===== config.mk =====
export PLATFORM = ihp-sg13g2
export DESIGN_NAME = qoa_slice_decoder
export DESIGN_NICKNAME = d
export VERILOG_FILES = /design/src/rtl/qoa_slice_decoder.sv
export SDC_FILE = /design/constraint.sdc
export NUM_CORES = 2
export LEC_CHECK = 0
export ABC_AREA = 1
export BUFFER_PORTS_ARGS = -buffer_cell sg13g2_buf_2
export CORE_MARGIN = 20
export CORE_UTILIZATION = 35
export CTS_BUF_LIST = sg13g2_buf_4
export CTS_CLUSTER_SIZE = 6
export DETAILED_ROUTE_END_ITERATION = 6
export SLEW_MARGIN = 20
export SYNTH_ARGS = -nofsm -noshare
export SYNTH_HDL_FRONTEND = slang
export SYNTH_SLANG_ARGS = --single-unit

===== constraint.sdc =====
create_clock -name sys_clk -period 17.2 [get_ports sys_clk]
set_input_delay 1.72 -clock sys_clk [delete_from_list [all_inputs] [get_ports sys_clk]]
set_output_delay 1.72 -clock sys_clk [all_outputs]
set_load 0.02 [all_outputs]

===== src/rtl/qoa_slice_decoder.sv =====
// Multi-channel QOA slice decoder: parses a byte command stream (LOAD, SLICE, CLEAR, NOP),
// decodes each 64-bit slice into 20 clamped 16-bit samples with a per-channel LMS predictor
// and emits them on a valid/ready stream tagged with the channel number.
module qoa_slice_decoder #(
    parameter int unsigned NUM_CH    = 2,
    parameter int unsigned LMS_LEN   = 4,
    parameter int unsigned FRAC_BITS = 13
) (
    input  logic        sys_clk,
    input  logic        sys_rst,
    input  logic [7:0]  in_data,
    input  logic        in_valid,
    output logic        in_ready,
    output logic [15:0] out_sample,
    output logic [3:0]  out_ch,
    output logic        out_last,
    output logic        out_valid,
    input  logic        out_ready,
    output logic        busy,
    output logic        err
);

    localparam int unsigned AccW      = 32 + $clog2(LMS_LEN);
    localparam int unsigned TapW      = $clog2(LMS_LEN);
    localparam int unsigned ChW       = (NUM_CH > 1) ? $clog2(NUM_CH) : 1;
    localparam int unsigned LoadBytes = 4 * LMS_LEN;

    localparam logic [1:0] OpLoad  = 2'b00;
    localparam logic [1:0] OpSlice = 2'b01;
    localparam logic [1:0] OpClear = 2'b10;

    localparam logic signed [AccW:0] SatMax = (AccW+1)'(32767);
    localparam logic signed [AccW:0] SatMin = -(AccW+1)'(32768);

    // Dequant magnitudes indexed by {sf, r[2:1]}; r[0] selects the sign.
    localparam logic [15:0] DeqMag [64] = '{
        16'd1,    16'd3,    16'd5,    16'd7,
        16'd5,    16'd18,   16'd32,   16'd49,
        16'd16,   16'd53,   16'd95,   16'd147,
        16'd34,   16'd113,  16'd203,  16'd315,
        16'd63,   16'd210,  16'd378,  16'd588,
        16'd104,  16'd345,  16'd621,  16'd966,
        16'd158,  16'd528,  16'd950,  16'd1477,
        16'd228,  16'd760,  16'd1368, 16'd2128,
        16'd316,  16'd1053, 16'd1895, 16'd2947,
        16'd422,  16'd1405, 16'd2529, 16'd3934,
        16'd548,  16'd1828, 16'd3290, 16'd5117,
        16'd696,  16'd2320, 16'd4176, 16'd6496,
        16'd868,  16'd2893, 16'd5207, 16'd8099,
        16'd1064, 16'd3548, 16'd6386, 16'd9933,
        16'd1286, 16'd4288, 16'd7718, 16'd12005,
        16'd1536, 16'd5120, 16'd9216, 16'd14336
    };

    typedef enum logic [2:0] {
        StIdle, StLoadRx, StSliceRx, StPredict, StUpdate, StOutput
    } state_e;

    state_e state_q, state_d;

    logic [3:0]             ch_q;
    logic                   ch_ok_q;
    logic [5:0]             byte_cnt_q;
    logic [7:0]             hi_q;
    logic [63:0]            slice_q;
    logic [TapW-1:0]        tap_q;
    logic [4:0]             samp_q;
    logic signed [AccW-1:0] acc_q;
    logic [15:0]            hist_q [NUM_CH][LMS_LEN];
    logic [15:0]            wgt_q  [NUM_CH][LMS_LEN];
    logic [15:0]            out_sample_q;
    logic [3:0]             out_ch_q;
    logic                   out_last_q;
    logic                   out_valid_q;
    logic                   err_q;

    logic                   hdr_ok;
    logic [ChW-1:0]         hdr_idx;
    logic [ChW-1:0]         ch_idx;
    logic [4:0]             load_word;
    logic                   load_is_hist;
    logic [TapW-1:0]        load_tap;
    logic [2:0]             res;
    logic [15:0]            mag;
    logic signed [15:0]     dequant;
    logic signed [15:0]     delta;
    logic signed [31:0]     prod;
    logic signed [AccW-1:0] prod_x;
    logic signed [AccW-1:0] pred;
    logic signed [AccW:0]   sum;
    logic [15:0]            sat_s;

    // Header decode, load addressing and the per-sample arithmetic.
    always_comb begin
        hdr_ok       = ({1'b0, in_data[3:0]} < 5'(NUM_CH));
        hdr_idx      = in_data[ChW-1:0];
        ch_idx       = ch_q[ChW-1:0];
        load_word    = byte_cnt_q[5:1];
        load_is_hist = (load_word < 5'(LMS_LEN));
        load_tap     = load_is_hist ? TapW'(load_word) : TapW'(load_word - 5'(LMS_LEN));
        res          = slice_q[59:57];
        mag          = DeqMag[{slice_q[63:60], res[2:1]}];
        dequant      = res[0] ? -$signed(mag) : $signed(mag);
        delta        = dequant >>> 4;
        prod         = $signed(hist_q[ch_idx][tap_q]) * $signed(wgt_q[ch_idx][tap_q]);
        prod_x       = AccW'(prod);
        pred         = acc_q >>> FRAC_BITS;
        // One extra bit keeps pred + dequant free of overflow before saturation.
        sum          = (AccW+1)'(pred) + (AccW+1)'(dequant);
        if (sum > SatMax) begin
            sat_s = 16'h7fff;
        end else if (sum < SatMin) begin
            sat_s = 16'h8000;
        end else begin
            sat_s = sum[15:0];
        end
    end

    // FSM state register.
    always_ff @(posedge sys_clk or posedge sys_rst) begin
        if (sys_rst) begin
            state_q <= StIdle;
        end else begin
            state_q <= state_d;
        end
    end

    // FSM next-state logic.
    always_comb begin
        state_d = state_q;
        unique case (state_q)
            StIdle: begin
                if (in_valid) begin
                    if (in_data[7:6] == OpLoad) begin
                        state_d = StLoadRx;
                    end else if (in_data[7:6] == OpSlice) begin
                        state_d = StSliceRx;
                    end
                end
            end
            StLoadRx: begin
                if (in_valid && byte_cnt_q == 6'(LoadBytes - 1)) state_d = StIdle;
            end
            StSliceRx: begin
                // Slices for a non-existent channel are swallowed without decoding.
                if (in_valid && byte_cnt_q == 6'd7) state_d = ch_ok_q ? StPredict : StIdle;
            end
            StPredict: begin
                if (tap_q == TapW'(LMS_LEN - 1)) state_d = StUpdate;
            end
            StUpdate: state_d = StOutput;
            StOutput: begin
                if (out_ready) state_d = (samp_q == 5'd19) ? StIdle : StPredict;
            end
            default: state_d = StIdle;
        endcase
    end

    // Datapath: payload capture, channel register file, MAC, LMS update and output registers.
    always_ff @(posedge sys_clk or posedge sys_rst) begin
        if (sys_rst) begin
            ch_q         <= '0;
            ch_ok_q      <= 1'b0;
            byte_cnt_q   <= '0;
            hi_q         <= '0;
            slice_q      <= '0;
            tap_q        <= '0;
            samp_q       <= '0;
            acc_q        <= '0;
            out_sample_q <= '0;
            out_ch_q     <= '0;
            out_last_q   <= 1'b0;
            out_valid_q  <= 1'b0;
            err_q        <= 1'b0;
            for (int c = 0; c < NUM_CH; c++) begin
                for (int j = 0; j < LMS_LEN; j++) begin
                    hist_q[c][j] <= '0;
                    wgt_q[c][j]  <= '0;
                end
            end
        end else begin
            err_q <= 1'b0;
            unique case (state_q)
                StIdle: begin
                    if (in_valid) begin
                        ch_q       <= in_data[3:0];
                        ch_ok_q    <= hdr_ok;
                        byte_cnt_q <= '0;
                        if (!hdr_ok && in_data[7:6] != 2'b11) err_q <= 1'b1;
                        if (hdr_ok && in_data[7:6] == OpClear) begin
                            for (int j = 0; j < LMS_LEN; j++) begin
                                hist_q[hdr_idx][j] <= '0;
                                wgt_q[hdr_idx][j]  <= '0;
                            end
                        end
                    end
                end
                StLoadRx: begin
                    if (in_valid) begin
                        byte_cnt_q <= byte_cnt_q + 6'd1;
                        if (!byte_cnt_q[0]) begin
                            hi_q <= in_data;
                        end else if (ch_ok_q) begin
                            if (load_is_hist) hist_q[ch_idx][load_tap] <= {hi_q, in_data};
                            else              wgt_q[ch_idx][load_tap]  <= {hi_q, in_data};
                        end
                    end
                end
                StSliceRx: begin
                    if (in_valid) begin
                        byte_cnt_q <= byte_cnt_q + 6'd1;
                        slice_q    <= {slice_q[55:0], in_data};
                        tap_q      <= '0;
                        samp_q     <= '0;
                        acc_q      <= '0;
                    end
                end
                StPredict: begin
                    acc_q <= acc_q + prod_x;
                    tap_q <= (tap_q == TapW'(LMS_LEN - 1)) ? '0 : tap_q + TapW'(1);
                end
                StUpdate: begin
                    for (int j = 0; j < LMS_LEN; j++) begin
                        wgt_q[ch_idx][j] <= wgt_q[ch_idx][j] +
                                            (hist_q[ch_idx][j][15] ? -delta : delta);
                    end
                    for (int j = 0; j < LMS_LEN - 1; j++) begin
                        hist_q[ch_idx][j] <= hist_q[ch_idx][j+1];
                    end
                    hist_q[ch_idx][LMS_LEN-1] <= sat_s;
                    // Bring the next residual to [59:57]; sf in [63:60] stays put.
                    slice_q      <= {slice_q[63:60], slice_q[56:0], 3'b000};
                    out_sample_q <= sat_s;
                    out_ch_q     <= ch_q;
                    out_last_q   <= (samp_q == 5'd19);
                    out_valid_q  <= 1'b1;
                end
                StOutput: begin
                    if (out_ready) begin
                        out_valid_q <= 1'b0;
                        samp_q      <= samp_q + 5'd1;
                        acc_q       <= '0;
                        tap_q       <= '0;
                    end
                end
                default: ;
            endcase
        end
    end

    assign in_ready   = !sys_rst &&
                        (state_q == StIdle || state_q == StLoadRx || state_q == StSliceRx);
    assign busy       = (state_q != StIdle);
    assign err        = err_q;
    assign out_sample = out_sample_q;
    assign out_ch     = out_ch_q;
    assign out_last   = out_last_q;
    assign out_valid  = out_valid_q;

endmodule


# After elaboration in Yosys (flattened, before gate mapping)
# Memory sizes are Yosys's and may differ from the RTL's.
# Index checks and enable logic that the tools add are counted.
dict set report word_totals {
  register_bits 406
  latchBits 0
  ram_bits 0
  romBits 1024
  in_bits 12
  mem_count 1
}
# memory depth width rd rd_ports_with_merged_regs write_ports line
set memory_table {}
lappend memory_table {{(name not given)} 64 16 1 0 0 102} ;# mag = DeqMag[{slice_q[63:60], res[2:1]}];
dict set report classes {
  addsub 12
  multipliers 1
  n_div 0
  magnitude_cmp 12
  n_eq_ne 26
  shifts 0
  n_mux 96
  bitwise_logic 19
  n_reduce_logical 33
}
# cell n
set ops {}
lappend ops {{$mux 128} 12}
lappend ops {{$bwmux 128} 10}
lappend ops {{$and 128x128->128} 8}
lappend ops {{$pmux 128 s3} 2}
lappend ops {{$mux 64} 10}
lappend ops {{$demux 64 s1} 9}
lappend ops {{$not 128->128} 4}
lappend ops {{$mux 16} 16}
lappend ops {{$pmux 64 s2} 1}
lappend ops {{$pmux 34 s3} 1}
lappend ops {{$mux 48} 2}
lappend ops {{$mux 34} 2}
lappend ops {{$add 16x16->16} 4}
lappend ops {{$bmux 16 s2} 2}
lappend ops {{$mux 32} 2}
lappend ops {{$add 34x32->34} 1}
lappend ops {{$demux 16 s2} 1}
lappend ops {{$mul 16x16->32} 1}
lappend ops {{$neg 16->16} 2}
lappend ops {{$ne 2x2->1 const B} 13}
lappend ops {{$add 21x16->22} 1}
lappend ops {{$gt 22x16->1 const B} 1}
lappend ops {{$lt 22x16->1 const B} 1}
lappend ops {{$mux 3} 7}
lappend ops {{46 further kinds} 86}

# Depth between registers and ports, before layout
dict set report depth {
  word_depth 15
  ltp_mapped 59
  mapped_depth_nobuf 55
}

# Worst setup path before layout
# Ideal clock, no wire load.
dict set report synth_timing {
  kind {register -> register}
  from {register ch_q[0]}
  to {register acc_q[32]}
  setup_ns 0.119
  arrival_time_ns 3.966
  path_slack_ns 13.116
  path_stages_with_launch 47
  period_less_slack_ns 4.084
  cell_sequence {dfrbpq_1 -> buf_16 -> buf_16 -> buf_16 -> buf_16 -> buf_16 -> buf_16 -> buf_16 -> buf_16 -> mux2_2 -> nand2_1 -> nand3_1 -> buf_8 -> nand2_1 -> xor2_1 -> xnor2_1 -> xnor2_1 -> xor2_1 -> (+11 left out) -> nor2_1 -> nand2_2 -> nand2_2 -> nand2_2 -> nand2_2 -> nand2_2 -> nand2_2 -> nand2_2 -> nand2_2 -> nand3_1 -> nand2_2 -> nand2_2 -> nand2_2 -> nand2_2 -> nand2_1 -> nand2_2 -> nand3_1 -> nand2_2}
}
dict set report synth_between {
  elab_chain_cells 10
}
# item line
set synth_rtl {}
lappend synth_rtl {{from (decl)} 61} ;# logic [3:0] ch_q;
lappend synth_rtl {{from (signal assigned)} 186} ;# ch_q <= in_data[3:0];
lappend synth_rtl {{$not 1->2 (implied by the code) (*)} 105} ;# prod = $signed(hist_q[ch_idx][tap_q]) * $signed(wgt_q[ch_idx][tap_q]);
lappend synth_rtl {{$mux 64 (on tied branches) (3 in series)} --}
lappend synth_rtl {{$bmux 16 s2} 105}
lappend synth_rtl {{$mux 16 (implied by the code) (2 in series)} 105}
lappend synth_rtl {{$mul 16x16->32 (*)} 105}
lappend synth_rtl {{$add 34x32->34 (*)} 219} ;# acc_q <= acc_q + prod_x;
lappend synth_rtl {{$pmux 34 s3 (*)} 183} ;# unique case (state_q)
lappend synth_rtl {{to (signal assigned)} 219}
lappend synth_rtl {{to (decl)} 68} ;# logic signed [AccW-1:0] acc_q;
# Every way passes the cells marked *; elsewhere a longest branch is shown, timed or not. The select of a mux whose other input is x is not followed.
# A chain may end at the register's enable or synchronous reset.

# Final worst setup path
# Same ends and word-level chain as after synthesis.

==> out/results.ini <==
[outcome]
status=complete, but fails checks
violations=fanout limit

[detailed_routing]
wl_per_cell_um=28.0
vias_per_cell=6.46
drt_wl_total_mm=178
drt_pass1_iterations=5
num_vias=41100
ant_nets=0
dr.first_iter.drc_count=2613
drc_errors=0

[critical_path]
cp_num_cells=46
cp_slowest_cell=buf_1
cpMostUsedCell=nand2_2
cpPeakStageDelay_ns=0.25
worstSetupPathType=reg2reg
worstPathMaxFanout=8
cpLargestDelayFamily=simple AND/OR/NAND/NOR gates
crit_buf_inv=10
cp_data_arrival_time_ns=6.37
start_kind=register
worstPathRequired_ns=17.64
reg2reg_depth=46
end_kind=register

[clock_network]
cts_resized=0
cts_hold_buffers=0
cts_buffers=95
clk_latency_ns=0.57
clkTransAtPathRegs_ns=0.05
cts_root_buf=buf_4
cts_max_level=4
cts_tree=built
clockBufferDepth=3
cts.sinks=406
cts_setup_buffers=0

[global_route]
grt_pass1_wl_mm=270
grt_pass1_vias=39500
track_usage_pct=9.05
gr-total-overflow=0
grt_max_degree=17
antenna_found_initial=0

[floorplan]
die_h_um=498
core_region_area_um2=207000
io_pins=37
dieWidth_um=498
num_tap_cells=0
die_area_um2=248000
start_util_pct=35.4
placement_rows=120

[logic_synthesis]
synth_nets=6175
yosysWarnings=1
ys_seq_area_share_pct=27.1
synth_area_um2=73400
synthSimpleGateAreaFrac_pct=28.3
synth.area.top_cells=dfrbpq_1 27%, nand2_1 12%, xor2_1 7.6%
synthMuxAreaShare_pct=0.497
synth_top_area_cell=dfrbpq_1
synth_compound_area_share_pct=18.6
synth_seq_cells=406
synth_xor_xnor_area_share_pct=13.9
avgSynthCellArea_um2=11.9
synth_comb_area_leader=simple AND/OR/NAND/NOR gates
yosysUniqueCellTypes=40
synth_cells=6163
yosys.area.top_type_share_pct=27.1

[sta]
fin_crit_ns=5.93
finClkSkew_ns=0.0633
worst_slew_pin_slew_ns=0.994
setup_viol_count_final=0
fmax_mhz=169
slew_headroom_pct=60.4
period_share_pct=34.5
setup_tns_ns=0
slew_violations=0
hold_violations=0
grt_setup_unrepaired=no
drv_fanout=1

[cells_and_area]
seq_area_um2=19900
multi_input_area_um2=45000
final_layout_size_suffix_gt1_share_pct=4.84
diodes=0
nets=6337
n_fill_cell=13800
area_growth_pct=0.685

[worst_hold_path]
min_path_type=reg2reg
holdPathStages=2

[placement]
finalWeightedCongestion=0.508
portBuffers=36
dp.final_hpwl_mm=144

[job]
drv_cap=0

per-stage QoR:
stage                     hold WS [ns]  instances  util, %  worst slack (ns)  instance area, um^2
after floorplan                  0.266       6163        -              8.44                73400
after global placement           0.277       6228     34.8             11.37                72300
after detailed placement         0.279       6228     34.8             11.34                72300
after CTS                        0.292       6362     35.6             11.34                73900
after global routing             0.303       6362     35.6             10.72                73900
final                            0.292       6362     35.6             11.27                73900
metal layers:
metal / up-vias / share of wire, % / track usage (%) / wire length [um]
Metal5: - / 0.18 / 0.0162 / 313
Metal4: 28 / 6.9 / 0.461 / 12300
Metal3: 1603 / 46 / 15.4 / 82200
Metal1: 20500 / - / - / -
Metal2: 19000 / 47 / 20.8 / 83400
worst register-to-register path, delay by kind of cell, from the launching register on:
kind,cells,stage delay (ns)
simple gates,25,2.00
compound gates,1,0.09
buf+inv,10,1.88
xor+xnor,10,1.62
flops,1,0.23
registers in the layout (all words and copies together) (netlist names):
name        count
slice_q        64
state_q         3
err             1
wgt_q         128
ch_q            4
out_sample     16
acc_q          34
samp_q          5
out_valid       1
byte_cnt_q      6
out_ch          4
out_last        1
hi_q            8
tap_q           2
ch_ok_q         1
hist_q        128
cell type report:
cell class / count / share of cell area [%]
clock buffer: 97 / 1.91
inverter: 667 / 5.06
clock inverter: 37 / 0.300
sequential: 406 / 26.9
timing repair buffer: 490 / 4.90
multi-input combinational: 4665 / 60.9
synthesized netlist by cell type:
cell / instances
a21oi_1: 383
dfrbpq_1: 406
inv_4: 4
nor2_2: 32
nor4_2: 1
nand2_2: 92
buf_4: 53
buf_2: 57
xor2_1: 384
and3_1: 7
mux2_1: 19
nor2_1: 623
and2_1: 123
nand2b_1: 139
mux2_2: 1
nor2b_1: 107
or2_1: 21
buf_8: 37
nand3_1: 216
nor2b_2: 2
inv_8: 5
nand2_1: 1170
a21oi_2: 7
a21o_1: 108
buf_1: 263
o21ai_1: 438
xnor2_1: 318
inv_1: 643
or4_1: 1
nand4_1: 7
nand3b_1: 10
buf_16: 15
nor4_1: 5
nand2b_2: 7
or2_2: 1
a22oi_1: 288
a221oi_1: 113
nor3_2: 1
nor3_1: 41
inv_2: 15
layout by cell type (no fill, tap or decap), drive strengths merged:
| master | instances |
|---|---|
| a21o | 108 |
| a21oi | 390 |
| a221oi | 113 |
| a22oi | 288 |
| and2 | 123 |
| and3 | 7 |
| buf | 587 |
| dfrbpq | 406 |
| inv | 704 |
| mux2 | 20 |
| nand2 | 1262 |
| nand2b | 146 |
| nand3 | 216 |
| nand3b | 10 |
| nand4 | 7 |
| nor2 | 655 |
| nor2b | 109 |
| nor3 | 42 |
| nor4 | 6 |
| o21ai | 438 |
| or2 | 22 |
| or4 | 1 |
| xnor2 | 318 |
| xor2 | 384 |
worst paths after layout:
kind | start | endpoint | slack, ns
setup / recovery | ch_q[0] | acc_q[32] | 11.27
hold / removal | slice_q[52] | slice_q[60] | 0.29
setup reg to reg | ch_q[0] | acc_q[32] | 11.27
hold reg to reg | slice_q[52] | slice_q[60] | 0.29
max in group asynchronous | sys_rst | out_sample[8] | 13.42
min in group asynchronous | sys_rst | slice_q[51] | 1.59
kinds of logic (layout without fill, tap and decap cells):
family / after synthesis / after routing
AND/OR/NAND/NOR: 2606 / 2606
AO/OA/AOI/OAI: 1337 / 1337
buffers and inverters: 1092 / 1291
XOR/XNOR: 702 / 702
flip-flops: 406 / 406
multiplexers: 20 / 20
Power is left out: the tool's default activity adds up to more than one toggle a clock period on the data nets, which glitch-free logic cannot reach.
